## src/rtl/id_ex_stage.sv

```systemverilog
// ID/EX pipeline register: captures decoded instructions, inserts load-use bubbles,
// and forwards EX/MEM and MEM/WB results onto the ALU operands.
module id_ex_stage (
    input  logic        clk,
    input  logic        rst,
    input  logic        id_valid,
    input  logic [3:0]  id_alu_op,
    input  logic [3:0]  id_rs_addr,
    input  logic [3:0]  id_rt_addr,
    input  logic [3:0]  id_rd_addr,
    input  logic [15:0] id_rs_data,
    input  logic [15:0] id_rt_data,
    input  logic [15:0] id_imm,
    input  logic        id_use_imm,
    input  logic        id_reg_write,
    input  logic        id_mem_read,
    input  logic        id_mem_write,
    input  logic        flush,
    input  logic        hold,
    input  logic        exm_reg_write,
    input  logic        exm_mem_read,
    input  logic [3:0]  exm_rd_addr,
    input  logic [15:0] exm_result,
    input  logic        wb_reg_write,
    input  logic [3:0]  wb_rd_addr,
    input  logic [15:0] wb_data,
    output logic [3:0]  alu_op,
    output logic [15:0] alu_a,
    output logic [15:0] alu_b,
    output logic [15:0] ex_store_data,
    output logic        ex_valid,
    output logic        ex_reg_write,
    output logic        ex_mem_read,
    output logic        ex_mem_write,
    output logic [3:0]  ex_rd_addr,
    output logic        stall_id,
    output logic [15:0] stall_count
);

    localparam logic [3:0] NO_REG = 4'hF;

    logic        valid_q;
    logic [3:0]  alu_op_q;
    logic [3:0]  rs_addr_q;
    logic [3:0]  rt_addr_q;
    logic [3:0]  rd_addr_q;
    logic [15:0] rs_data_q;
    logic [15:0] rt_data_q;
    logic [15:0] imm_q;
    logic        use_imm_q;
    logic        reg_write_q;
    logic        mem_read_q;
    logic        mem_write_q;
    logic [15:0] stall_count_q;

    logic        hazard;
    logic [15:0] rs_fwd;
    logic [15:0] rt_fwd;

    function automatic logic [15:0] forward(
        input logic [3:0]  src,
        input logic [15:0] reg_val,
        input logic        exm_we,
        input logic        exm_ld,
        input logic [3:0]  exm_rd,
        input logic [15:0] exm_val,
        input logic        wb_we,
        input logic [3:0]  wb_rd,
        input logic [15:0] wb_val
    );
        if (src == NO_REG)
            return reg_val;
        // A load in EX/MEM has no result yet; the load-use bubble covers that case.
        if (exm_we && !exm_ld && (exm_rd == src))
            return exm_val;
        if (wb_we && (wb_rd == src))
            return wb_val;
        return reg_val;
    endfunction

    assign hazard = valid_q && mem_read_q && (rd_addr_q != NO_REG) && id_valid &&
                    ((rd_addr_q == id_rs_addr) || (rd_addr_q == id_rt_addr));

    assign stall_id = hazard && !flush;

    always_ff @(posedge clk or posedge rst) begin
        if (rst) begin
            valid_q       <= 1'b0;
            alu_op_q      <= 4'h0;
            rs_addr_q     <= NO_REG;
            rt_addr_q     <= NO_REG;
            rd_addr_q     <= NO_REG;
            rs_data_q     <= 16'h0000;
            rt_data_q     <= 16'h0000;
            imm_q         <= 16'h0000;
            use_imm_q     <= 1'b0;
            reg_write_q   <= 1'b0;
            mem_read_q    <= 1'b0;
            mem_write_q   <= 1'b0;
            stall_count_q <= 16'h0000;
        end else if (flush) begin
            valid_q     <= 1'b0;
            rd_addr_q   <= NO_REG;
            reg_write_q <= 1'b0;
            mem_read_q  <= 1'b0;
            mem_write_q <= 1'b0;
        end else if (hold) begin
            valid_q <= valid_q;
        end else if (hazard) begin
            // Bubble carries no destination so it cannot be mistaken for a producer.
            valid_q     <= 1'b0;
            rd_addr_q   <= NO_REG;
            reg_write_q <= 1'b0;
            mem_read_q  <= 1'b0;
            mem_write_q <= 1'b0;
            if (stall_count_q != 16'hFFFF)
                stall_count_q <= stall_count_q + 16'h0001;
        end else begin
            valid_q     <= id_valid;
            alu_op_q    <= id_alu_op;
            rs_addr_q   <= id_rs_addr;
            rt_addr_q   <= id_rt_addr;
            rd_addr_q   <= id_rd_addr;
            rs_data_q   <= id_rs_data;
            rt_data_q   <= id_rt_data;
            imm_q       <= id_imm;
            use_imm_q   <= id_use_imm;
            reg_write_q <= id_valid && id_reg_write;
            mem_read_q  <= id_valid && id_mem_read;
            mem_write_q <= id_valid && id_mem_write;
        end
    end

    always_comb begin
        rs_fwd = forward(rs_addr_q, rs_data_q, exm_reg_write, exm_mem_read, exm_rd_addr,
                         exm_result, wb_reg_write, wb_rd_addr, wb_data);
        rt_fwd = forward(rt_addr_q, rt_data_q, exm_reg_write, exm_mem_read, exm_rd_addr,
                         exm_result, wb_reg_write, wb_rd_addr, wb_data);
    end

    always_comb begin
        alu_op        = 4'h0;
        alu_a         = 16'h0000;
        alu_b         = 16'h0000;
        ex_store_data = 16'h0000;
        if (valid_q) begin
            alu_op        = alu_op_q;
            alu_a         = rs_fwd;
            alu_b         = use_imm_q ? imm_q : rt_fwd;
            ex_store_data = rt_fwd;
        end
    end

    assign ex_valid     = valid_q;
    assign ex_reg_write = reg_write_q;
    assign ex_mem_read  = mem_read_q;
    assign ex_mem_write = mem_write_q;
    assign ex_rd_addr   = rd_addr_q;
    assign stall_count  = stall_count_q;

endmodule

```

## config.mk

```make
export PLATFORM = asap7
export DESIGN_NAME = id_ex_stage
export DESIGN_NICKNAME = d
export VERILOG_FILES = /design/src/rtl/id_ex_stage.sv
export SDC_FILE = /design/constraint.sdc
export NUM_CORES = 1
export LEC_CHECK = 0
export BUFFER_PORTS_ARGS = -buffer_cell BUFx2_ASAP7_75t_R
export CORE_UTILIZATION = 49
export CORNER = BC
export CTS_CLUSTER_SIZE = 28
export DETAILED_ROUTE_END_ITERATION = 12
export MAX_ROUTING_LAYER = M5
export PLACE_DENSITY = 0.79
export RECOVER_POWER = 100
export SYNTH_ARGS = -nofsm -noshare
export SYNTH_HDL_FRONTEND = slang
export SYNTH_SLANG_ARGS = --single-unit
```

## constraint.sdc

```tcl
# times in ps, capacitances in fF
create_clock -name clk -period 230 [get_ports clk]
set_input_delay 23 -clock clk [delete_from_list [all_inputs] [get_ports clk]]
set_output_delay 23 -clock clk [all_outputs]
set_load 5 [all_outputs]
```

==> results.rst, run 1 <==
.. list-table::
   :header-rows: 1

   * - Metric
     - Value
   * - Violation count after the first detailed-route iteration
     - 236
   * - Wire length on M3
     - 1200 um
   * - Max-capacitance violation count
     - 0
   * - DRT Pass-1 Iters
     - 4
   * - Most frequently used flop master after synthesis
     - DFFASRHQNx1_ASAP7_75t_R
   * - # port buffers
     - 192
   * - R2R Path End
     - rt_data_q[10]$_DFFE_PP0P_
   * - Number of clock sinks seen by CTS
     - 85
   * - Wire length after detailed routing
     - 2420 um
   * - Worst hold-check path type
     - in2reg
   * - Power density cells
     - 12900 mW/mm2
   * - DRC errors left
     - 0
   * - Worst EP arrival
     - 269 ps
   * - Run status
     - finished, violations left
   * - Post-Synthesis Mean Instance Area
     - 0.134 um2
   * - Clock tree from TritonCTS
     - built
   * - Synth top area share
     - 0.375
   * - Number of buffers created by CTS
     - 9
   * - Routed length on M4
     - 322 um
   * - P&R area growth vs syn
     - 40.5%
   * - ANT nets after route
     - 0
   * - Placed cell areas
     - 107 um2
   * - Launch point of the critical path
     - rt_addr_q[2]$_DFFE_PP1P_
   * - Final Setup Violations
     - 105
   * - Reg-to-Reg Start
     - ex_rd_addr[0]$_DFFE_PP1P_
   * - Type of the worst setup path
     - reg2out
   * - Largest net degree at the start of global routing
     - 40
   * - Biggest area contributors in the synthesized netlist
     - DFFASRHQNx1_ASAP7_75t_R, OA21x2_ASAP7_75t_R, INVx1_ASAP7_75t_R
   * - Data required, critical path
     - 207 ps
   * - Highest fanout seen on the critical path
     - 5
   * - Wl on M2
     - 802 um
   * - Path depth of the worst reg2reg path
     - 9
   * - Finished Cell Area
     - 121 um2
   * - Antenna diodes
     - 0
   * - Die extent in y
     - 15.2 um
   * - Share of the core filled with cells in the final layout
     - 0.707
   * - Total Die Area
     - 232 um2
   * - Vias in the first global route
     - 7126
   * - Min cycle time layout
     - 292 ps
   * - Routed len/inst
     - 2.15 um
   * - Placeable core area
     - 171 um2
   * - Headroom to the max-slew limit
     - 0.572
   * - Final slew viol count
     - 0
   * - Clock transition at the registers of the reported paths
     - 22 ps
   * - GR Overflow Total
     - 0
   * - Top-level port count
     - 193
   * - GP Congestion
     - 0.690
   * - Unrepaired setup endpoints after global routing
     - true
   * - Most numerous cell in the Yosys netlist
     - INVx1_ASAP7_75t_R
   * - Area leader, netlist
     - DFFASRHQNx1_ASAP7_75t_R
   * - Final nets
     - 1142
   * - Synth async-reset ratio
     - 1.00
   * - Share of final-layout standard cells stronger than drive strength 1
     - 0.503
   * - Count of final hold-check violations
     - 0
   * - Top cells by instance count after synthesis
     - INVx1_ASAP7_75t_R, OA21x2_ASAP7_75t_R, DFFASRHQNx1_ASAP7_75t_R
   * - Worst clock skew on the final layout
     - 4.20 ps
   * - Reg-to-reg slack, setup
     - -12 ps
   * - Synthesized area
     - 85.9 um2
   * - FILL cells
     - 871
   * - Gr usage total
     - 0.163
   * - Number of warning messages in the yosys log
     - 1
   * - Cell leakage power
     - 0.0755 uW
   * - Startpoint of the tightest hold check path
     - hold
   * - Violated checks
     - setup timing
   * - Synthesized netlist cell count
     - 641
   * - Flops & latches, synth
     - 85
   * - Post-detail-place hpwl
     - 1710 um
   * - Max frequency
     - 3420 MHz
   * - Worst slew pin tran
     - 137 ps
   * - Number of vias in the routed layout
     - 7727
   * - Wire length of the first global-routing pass
     - 3660 um
   * - Critical path endpoint category
     - output pin
   * - Worst slack at placement
     - -12.6 ps
   * - Via-per-instance ratio
     - 6.86
   * - IR drop worst, VDD
     - 3.93 mV
   * - Horizontal extent of the die
     - 15.2 um
   * - Initial core utilization
     - 0.503
   * - Root Buffer Master
     - BUFx4_ASAP7_75t_R
   * - Maximum buffer depth of the clock tree
     - 2
   * - Final critical-path share of the clock period
     - 1.27
   * - Crit path to
     - alu_b[4]
   * - Core Rows
     - 48
   * - Setup slack of the critical path after layout
     - -62.3 ps
   * - Sequential element share of the synthesized area
     - 0.375
   * - Worst-Skew Late Latency
     - 50 ps
   * - CP startpoint kind
     - register
   * - Depth of the CTS H-tree
     - 3
   * - Cell variety after synth
     - 36
==> layout by cell type (no fill, tap or decap), types with 2 or more instances in the layout <==
master                   instances
BUFx6f_ASAP7_75t_R              52
AND4x1_ASAP7_75t_R              27
AOI221x1_ASAP7_75t_R            16
OR5x1_ASAP7_75t_R                3
OA31x2_ASAP7_75t_R              16
OR3x1_ASAP7_75t_R               63
OA21x2_ASAP7_75t_R              96
AO21x1_ASAP7_75t_R              33
BUFx2_ASAP7_75t_R              233
BUFx12f_ASAP7_75t_R              3
BUFx4_ASAP7_75t_R               10
XOR2x2_ASAP7_75t_R              18
OR4x1_ASAP7_75t_R                5
NOR2x1_ASAP7_75t_R              11
DFFASRHQNx1_ASAP7_75t_R         85
XNOR2x1_ASAP7_75t_R             10
AND3x1_ASAP7_75t_R              26
OA211x2_ASAP7_75t_R              2
NAND2x2_ASAP7_75t_R              2
AND2x2_ASAP7_75t_R               2
INVx5_ASAP7_75t_R                2
BUFx3_ASAP7_75t_R               47
AND5x1_ASAP7_75t_R               2
AND3x4_ASAP7_75t_R              15
NAND2x1_ASAP7_75t_R              5
AOI22x1_ASAP7_75t_R              5
AOI21x1_ASAP7_75t_R              2
INVx1_ASAP7_75t_R              129
AO32x1_ASAP7_75t_R               4
XNOR2x2_ASAP7_75t_R              3
OR2x2_ASAP7_75t_R                5
TIEHIx1_ASAP7_75t_R             85
==> kinds of logic (layout without fill, tap and decap cells) <==
logic type                count (synthesis)  count (layout)  synth area share
and+or+nand+nor                         173             173             0.204
AOI/OAI and AO/OA                       176             176             0.249
DFF                                      85              85             0.375
other                                     1              85          0.000509
xor gates and xnor gates                 31              31            0.0596
buffers and inverters                   175             481             0.112
==> through the flow <==
stage	power, uW	hold slack [ps]	TNS (ps)	std cells
after floorplan	978	23.8	0	725
after global placement	1100	36.3	-220	1009
after detailed placement	1100	36.3	-295	1009
after CTS	1540	0.00968	-2353	1110
after global routing	1600	-0.194	-3497	1127
final	1560	2.10	-2802	1127
==> where the power goes <==
| part | total (uW) | switching [uW] | internal (uW) |
|---|---|---|---|
| combinational | 617 | 295 | 322 |
| clock | 372 | 213 | 159 |
| sequential | 572 | 31.4 | 541 |
==> how the worst min path moves through the flow <==
| stage | to | slack [ps] | depth (start not counted) |
|---|---|---|---|
| floorplan | ex_rd_addr[0]$_DFFE_PP1P_ | 24 | 2 |
| global placement | ex_rd_addr[3]$_DFFE_PP1P_ | 36 | 3 |
| finish | ex_valid$_DFFE_PP0P_ | 2 | 3 |
| global route | ex_valid$_DFFE_PP0P_ | -0.2 | 3 |
| detailed placement | ex_rd_addr[2]$_DFFE_PP1P_ | 36 | 3 |
| CTS | rt_data_q[14]$_DFFE_PP0P_ | 0.01 | 3 |
==> per-layer routing <==
| layer | GRT usage | up-vias | part of all wire |
|---|---|---|---|
| M7 | - | - | 0 |
| M6 | - | 0 | 0 |
| M5 | 0.0402 | 0 | 0.040 |
| M4 | 0.0345 | 100 | 0.13 |
| M3 | 0.256 | 639 | 0.49 |
| M2 | 0.281 | 4136 | 0.33 |
| M1 | - | 2852 | - |
==> critical path, cell delays in order, from the launching register on <==
cell,delay (ps)
DFFASRHQNx1_ASAP7_75t_R,56
OA22x2_ASAP7_75t_R,22
OA211x2_ASAP7_75t_R,37
NAND3x2_ASAP7_75t_R,18
BUFx3_ASAP7_75t_R,20
AND3x1_ASAP7_75t_R,23
OA31x2_ASAP7_75t_R,23
BUFx6f_ASAP7_75t_R,14
==> flip-flops by register name, summed over array words and instances, names as in the netlist <==
signal / cells
alu_op_q: 4
ex_mem_write: 1
ex_rd_addr: 4
use_imm_q: 1
ex_mem_read: 1
ex_valid: 1
rt_data_q: 16
imm_q: 16
rs_data_q: 16
rt_addr_q: 4
ex_reg_write: 1
stall_count: 16
rs_addr_q: 4
==> what timing repair did <==
item                                    4_1_cts  5_1_grt
cloned                                        5        2
hold endpoints to repair                     92        7
setup buffers                                14        8
endpoints found under the setup margin       49       93
hold buffers                                 66        7
resized for setup                           132       15
pin swaps                                    40       10
==> area by class of cell <==
class                   count  area, um2  share of cell area
multi-input cells         380       44.8               0.371
flip-flops and latches     85       32.2               0.267
repair buffers            336       29.6               0.245
inverters                 129       5.64              0.0467
tie cells                  85       3.72              0.0308
well taps                  96       2.80              0.0232
clock buffers              11       1.33              0.0110
clock inverters             5      0.685             0.00568
(Power assumes the default switching activity.)
==> run 2: changes to the inputs <==
==> constraint.sdc (replaced) <==
# times in ps, capacitances in fF
create_clock -name clk -period 230 [get_ports clk]
set_input_delay 11.5 -clock clk [delete_from_list [all_inputs] [get_ports clk]]
set_output_delay 11.5 -clock clk [all_outputs]
set_load 5 [all_outputs]
==> run 2 against run 1 <==
Net effect: the run still ends with setup timing unresolved; maximum frequency rose by 7.1%; combinational power rose by 0.6%; via count rose by 4.2%; critical path depth did not move; count of clock-buffer cells in the layout fell by 1; register-to-register slack improved by 13 ps; non-clock buffer count rose by 51; sequential cell count did not move; worst hold slack improved by 0.21 ps; global-route usage rose by 0.45 points; total power fell by 0.72%; largest cell class unchanged; highest routed layer unchanged.
==> results.rst, run 2 (synthesis gave the netlist of run 1 again) <==
.. list-table::
   :header-rows: 1

   * - Metric
     - Value
   * - Run status
     - finished, violations left
   * - Violated checks
     - setup timing
   * - Clock transition at the registers of the reported paths
     - 20 ps
   * - Wire length of the first global-routing pass
     - 3780 um
   * - Min cycle time layout
     - 273 ps
   * - # port buffers
     - 192
   * - Clock network power share
     - 0.229
   * - Maximum buffer depth of the clock tree
     - 2
   * - Via-per-instance ratio
     - 6.84
   * - Placed cell areas
     - 107 um2
   * - Switching power of the nets
     - 544 uW
   * - Finished Cell Area
     - 123 um2
   * - Depth of the CTS H-tree
     - 3
   * - Core Rows
     - 48
   * - Hold WS
     - 2.31 ps
   * - Switch share
     - 0.351
   * - Placeable core area
     - 171 um2
   * - FILL cells
     - 819
   * - DRC errors left
     - 0
   * - Initial core utilization
     - 0.503
   * - Category of cells accounting for the largest share of critical-path delay
     - compound AO/OA/AOI/OAI gates
   * - Delay of the slowest cell on the worst path
     - 56 ps
   * - IR drop worst, VDD
     - 4.57 mV
   * - P&R area growth vs syn
     - 43.4%
   * - Critical path buffer and inverter count
     - 2
   * - Series of cell instances along the critical path
     - OA22x2, OA211x2, BUFx6f, AND4x1, AO21x1, OA21x2, BUFx6f
   * - Combinational group share of total power
     - 0.401
   * - Die extent in y
     - 15.2 um
   * - Worst slew pin tran
     - 238 ps
   * - Share of final-layout standard cells stronger than drive strength 1
     - 0.527
   * - Worst-Skew Late Latency
     - 49 ps
   * - Largest net degree at the start of global routing
     - 36
   * - Root Buffer Master
     - BUFx4_ASAP7_75t_R
   * - Worst EP arrival
     - 261 ps
   * - Max frequency
     - 3660 MHz
   * - Number of buffers created by CTS
     - 9
   * - Gr usage total
     - 0.168
   * - Final Setup Violations
     - 48
   * - Number of vias in the routed layout
     - 8054
   * - Unrepaired setup endpoints after global routing
     - true
   * - Count of final hold-check violations
     - 0
   * - Post-detail-place hpwl
     - 1710 um
   * - Critical-path top delay cell
     - DFFASRHQNx1_ASAP7_75t_R
   * - Vias in the first global route
     - 7506
   * - Type of the worst setup path
     - reg2out
   * - Final critical-path share of the clock period
     - 1.19
   * - CP startpoint kind
     - register
   * - Final nets
     - 1193
   * - Multi-input combinational cell area
     - 44.6 um2
   * - Data required, critical path
     - 219 ps
   * - Top-level port count
     - 193
   * - Routed len/inst
     - 2.12 um
   * - Max-capacitance violation count
     - 0
   * - Horizontal extent of the die
     - 15.2 um
   * - Top library cells by usage in the layout, fill and taps aside
     - BUFx2_ASAP7_75t_R, INVx1_ASAP7_75t_R, OA21x2_ASAP7_75t_R
   * - Number of clock sinks seen by CTS
     - 85
   * - Final slew viol count
     - 0
   * - Critical path endpoint category
     - output pin
   * - Clock tree from TritonCTS
     - built
   * - GP Congestion
     - 0.673
   * - Highest fanout seen on the critical path
     - 16
   * - Design internal power
     - 1010 uW
   * - Worst clock skew on the final layout
     - 3.50 ps
   * - Most common library cell in the layout ignoring fill and taps
     - BUFx2_ASAP7_75t_R
   * - Total Die Area
     - 232 um2
   * - Worst hold-check path type
     - in2reg
   * - Cell leakage power
     - 0.0761 uW
   * - ANT nets after route
     - 0
   * - Wire length after detailed routing
     - 2500 um
   * - Power density cells
     - 12600 mW/mm2
   * - DRT Pass-1 Iters
     - 4
   * - Antenna diodes
     - 0
   * - Share of total power in sequential cells
     - 0.370
   * - Headroom to the max-slew limit
     - 0.257
   * - Setup slack of the critical path after layout
     - -42.9 ps
   * - Crit-path most repeated cell
     - BUFx6f_ASAP7_75t_R
   * - GR Overflow Total
     - 0
   * - FF+latch area
     - 32.2 um2
   * - Violation count after the first detailed-route iteration
     - 250
## run 2: cell count changes in the layout (fill, tap and decap cells not counted), sizes merged
cell	before	now
BUF	347	397
INV	133	135
CKINVDC	1	0
## run 2: path summary, 6_finish.rpt
| check | from | to | slack, ps | depth (start not counted) |
|---|---|---|---|---|
| hold reg to reg | stall_count[14]$_DFFE_PP0P_ | stall_count[14]$_DFFE_PP0P_ | 43 | 1 |
| min in group asynchronous | rst | imm_q[2]$_DFFE_PP0P_ | 41 | 4 |
| setup / recovery | rt_addr_q[1]$_DFFE_PP1P_ | ex_store_data[5] | -43 | 7 |
| hold / removal | id_imm[15] | imm_q[15]$_DFFE_PP0P_ | 2 | 4 |
| setup reg to reg | ex_rd_addr[1]$_DFFE_PP1P_ | rs_data_q[13]$_DFFE_PP0P_ | 2 | 7 |
| max in group asynchronous | rst | rs_data_q[13]$_DFFE_PP0P_ | 78 | 5 |
## run 2: final cells by class
class / instances / share of cell area
flip-flops and latches: 85 / 0.262
tie cells: 85 / 0.0302
clock buffers: 10 / 0.00935
repair buffers: 387 / 0.264
clock inverters: 6 / 0.00426
multi-input cells: 380 / 0.362
inverters: 129 / 0.0458
well taps: 96 / 0.0227
## run 2: worst min-delay path: stages
cell,delay [ps]
BUFx2_ASAP7_75t_R,11
BUFx2_ASAP7_75t_R,12
OR3x1_ASAP7_75t_R,17
OA21x2_ASAP7_75t_R,12
## run 2: layer usage
layer / track usage / routed length, um
M7: - / 0
M6: - / 0
M5: 0.0395 / 99
M4: 0.0349 / 340
M3: 0.273 / 1240
M2: 0.279 / 815
## run 2: power groups by stage
stage	Clock (uW)	Sequential [uW]	Combinational, uW
global placement	0	589	506
detailed placement	0	590	508
finish	355	574	621
floorplan	0	589	389
CTS	354	574	605
global route	368	577	641
## run 2: through the flow
| step | TNS, ps | setup WS (ps) | instances | utilization | power, uW |
|---|---|---|---|---|---|
| floorplan | 0 | 11.0 | 725 | - | 978 |
| global placement | 0 | 7.71 | 1007 | 0.625 | 1090 |
| detailed placement | 0 | 5.65 | 1007 | 0.625 | 1100 |
| CTS | -1570 | -41.5 | 1165 | 0.715 | 1530 |
| global route | -1966 | -49.9 | 1178 | 0.721 | 1590 |
| finish | -1634 | -42.9 | 1178 | 0.721 | 1550 |
## run 2: timing repair
item                                   CTS  global route
setup buffers                           13             5
hold buffers                           124             8
setup endpoints to repair               49            97
pin swaps                               39            15
endpoints found under the hold margin   88             8
gates resized for setup                124            14
gates cloned                             5             0
==> run 3: changes to the inputs <==
--- a/config.mk
+++ b/config.mk
@@ -6,13 +6,15 @@
 export NUM_CORES = 1
 export LEC_CHECK = 0
 export BUFFER_PORTS_ARGS = -buffer_cell BUFx2_ASAP7_75t_R
-export CORE_UTILIZATION = 49
+export CELL_PAD_IN_SITES_DETAIL_PLACEMENT = 1
+export CELL_PAD_IN_SITES_GLOBAL_PLACEMENT = 2
+export CORE_UTILIZATION = 31
 export CORNER = BC
 export CTS_CLUSTER_SIZE = 28
 export DETAILED_ROUTE_END_ITERATION = 12
 export MAX_ROUTING_LAYER = M5
-export PLACE_DENSITY = 0.79
-export RECOVER_POWER = 100
+export PLACE_DENSITY_LB_ADDON = 0.1
+export RECOVER_POWER = 50
 export SYNTH_ARGS = -nofsm -noshare
 export SYNTH_HDL_FRONTEND = slang
 export SYNTH_SLANG_ARGS = --single-unit
==> run 3 against run 2 <==
Net effect: the run still ends with setup timing unresolved; non-clock buffer count rose by 25; count of clock-buffer cells in the layout unchanged; cell count up 4.4%; clock skew rose by 0.94 ps; maximum frequency shrank 2.6%; sequential share of layout area fell by 1.3 points; first-iteration DRC count is 61% lower; critical path type unchanged; largest cell class unchanged.
==> results.rst, run 3 (synthesis gave the netlist of run 1 again) <==
.. list-table::
   :header-rows: 1

   * - Metric
     - Value
   * - Run status
     - finished, violations left
   * - Violated checks
     - setup timing
   * - Number of vias in the routed layout
     - 8077
   * - Horizontal extent of the die
     - 18.6 um
   * - Max frequency
     - 3570 MHz
   * - Via-per-instance ratio
     - 6.57
   * - Most utilized layer in the global route result
     - M2
   * - Global Route M4 Usage
     - 0.0222
   * - DRT Pass-1 Iters
     - 4
   * - Design internal power
     - 1010 uW
   * - Worst slew pin tran
     - 218 ps
   * - Number of clock sinks seen by CTS
     - 85
   * - Top library cells by usage in the layout, fill and taps aside
     - BUFx2_ASAP7_75t_R, INVx1_ASAP7_75t_R, OA21x2_ASAP7_75t_R
   * - Path depth of the worst reg2reg path
     - 9
   * - Cell leakage power
     - 0.0821 uW
   * - Worst EP arrival
     - 269 ps
   * - Switch share
     - 0.358
   * - FILL cells
     - 1894
   * - Most common library cell in the layout ignoring fill and taps
     - BUFx2_ASAP7_75t_R
   * - # port buffers
     - 192
   * - Routed len/inst
     - 2.43 um
   * - Root Buffer Master
     - BUFx4_ASAP7_75t_R
   * - Gr usage total
     - 0.130
   * - Crit path to
     - alu_b[8]
   * - DRC errors left
     - 0
   * - Type of the worst setup path
     - reg2out
   * - Wire length after detailed routing
     - 3000 um
   * - Vias in the first global route
     - 7933
   * - Share of the core filled with cells in the final layout
     - 0.474
   * - P&R area growth vs syn
     - 50.6%
   * - Antenna diodes
     - 0
   * - Final nets
     - 1219
   * - Worst hold-check path type
     - in2reg
   * - GP Congestion
     - 0.612
   * - Global routing M2 resource utilization
     - 0.217
   * - Highest fanout seen on the critical path
     - 8
   * - Multi-input combinational cell area
     - 45.7 um2
   * - Final critical-path share of the clock period
     - 1.22
   * - Launch point of the critical path
     - rt_addr_q[1]$_DFFE_PP1P_
   * - Worst clock skew on the final layout
     - 4.43 ps
   * - Worst slack at placement
     - -5.84 ps
   * - FF+latch area
     - 32.2 um2
   * - Initial core utilization
     - 0.315
   * - Final slew viol count
     - 0
   * - Share of total power in sequential cells
     - 0.366
   * - Delay of the slowest cell on the worst path
     - 56 ps
   * - Clock network power share
     - 0.218
   * - CP startpoint kind
     - register
   * - Number of buffers created by CTS
     - 9
   * - Setup slack of the critical path after layout
     - -50.3 ps
   * - Data required, critical path
     - 219 ps
   * - Critical path endpoint category
     - output pin
   * - Wire length of the first global-routing pass
     - 4330 um
   * - Count of final hold-check violations
     - 0
   * - Reg-to-reg slack, setup
     - -9 ps
   * - Maximum buffer depth of the clock tree
     - 2
   * - Critical-path top delay cell
     - DFFASRHQNx1_ASAP7_75t_R
   * - R2R Path End
     - rt_data_q[13]$_DFFE_PP0P_
   * - Hold WS
     - 2.48 ps
   * - Clock tree from TritonCTS
     - built
   * - Clock transition at the registers of the reported paths
     - 21 ps
   * - Reg-to-Reg Start
     - ex_rd_addr[0]$_DFFE_PP1P_
   * - Share of final-layout standard cells stronger than drive strength 1
     - 0.543
   * - Series of cell instances along the critical path
     - BUFx3, XOR2x2, AND3x4, BUFx6f, AND3x1, AO21x1, OA31x2, BUFx6f
   * - Post-detail-place hpwl
     - 2120 um
   * - Depth of the CTS H-tree
     - 3
   * - Power density cells
     - 12100 mW/mm2
   * - Placeable core area
     - 273 um2
   * - Min cycle time layout
     - 280 ps
   * - Top-level port count
     - 193
   * - ANT nets after route
     - 0
   * - Combinational group share of total power
     - 0.416
   * - Final Setup Violations
     - 103
   * - GR Overflow Total
     - 0
   * - Violation count after the first detailed-route iteration
     - 98
   * - Worst-Skew Late Latency
     - 50 ps
   * - Core Rows
     - 61
   * - Total Die Area
     - 348 um2
   * - Headroom to the max-slew limit
     - 0.318
   * - Crit-path most repeated cell
     - BUFx6f_ASAP7_75t_R
   * - Unrepaired setup endpoints after global routing
     - true
   * - Largest net degree at the start of global routing
     - 35
   * - Max-capacitance violation count
     - 0
   * - Switching power of the nets
     - 561 uW
   * - M3 usage
     - 0.213
   * - IR drop worst, VDD
     - 4.25 mV
   * - Die extent in y
     - 18.6 um
-- run 3: cell count changes in the layout (fill, tap and decap cells not counted), sizes merged --
cell,change
NOR2,+1
INV,-1
BUF,+25
CKINVDC,+1
-- run 3: worst min path at each step --
stage / start / endpoint / cells after the start
2_1_floorplan: id_rd_addr[0] / ex_rd_addr[0]$_DFFE_PP1P_ / 2
3_3_place_gp: id_rd_addr[0] / ex_rd_addr[0]$_DFFE_PP1P_ / 3
3_5_place_dp: id_rd_addr[3] / ex_rd_addr[3]$_DFFE_PP1P_ / 3
4_1_cts: id_rs_addr[2] / rs_addr_q[2]$_DFFE_PP1P_ / 4
5_1_grt: id_imm[5] / imm_q[5]$_DFFE_PP0P_ / 4
6_report: id_imm[5] / imm_q[5]$_DFFE_PP0P_ / 4
-- run 3: layout make-up --
cell class,count,share of cell area
sequential,85,0.249
tie,85,0.0287
inverter,129,0.0436
clock buffer,10,0.00766
tap,122,0.0275
multi-input combinational,381,0.353
clock inverter,6,0.00609
timing repair buffer,412,0.284
-- run 3: timing repair --
item	CTS	global route
endpoints found under the hold margin	83	2
pin swaps	51	42
cloned	5	11
setup endpoints to repair	49	119
hold buffers	138	2
gates resized for setup	152	41
setup buffers	10	15
-- run 3: power groups by stage --
stage	Combinational, uW	Sequential, uW	Clock [uW]
final	652	574	342
after global routing	678	578	366
after floorplan	389	589	0
after CTS	627	574	349
after detailed placement	522	589	0
after global placement	518	588	0
-- run 3: critical path, delay by kind of cell (launching register included) --
family,cells,cell delay (ps)
AO/OA/AOI/OAI,2,41
XOR/XNOR,1,24
buffers and inverters,3,52
flip-flops,1,56
AND/OR/NAND/NOR,2,44
-- run 3: routing by layer --
| metal | wire length [um] | share of wire |
|---|---|---|
| M2 | 1170 | 0.39 |
| M3 | 1490 | 0.50 |
| M4 | 211 | 0.070 |
| M5 | 123 | 0.041 |
| M6 | 0 | 0 |
| M7 | 0 | 0 |
-- run 3: per-stage QoR --
stage,std cells,setup TNS (ps),total power [uW],cell area (um2)
after floorplan,725,0,978,89.6
after global placement,1035,-12.8,1110,107
after detailed placement,1035,-94.7,1110,107
after CTS,1204,-2435,1550,125
after global routing,1230,-3018,1620,129
final,1230,-2231,1570,129
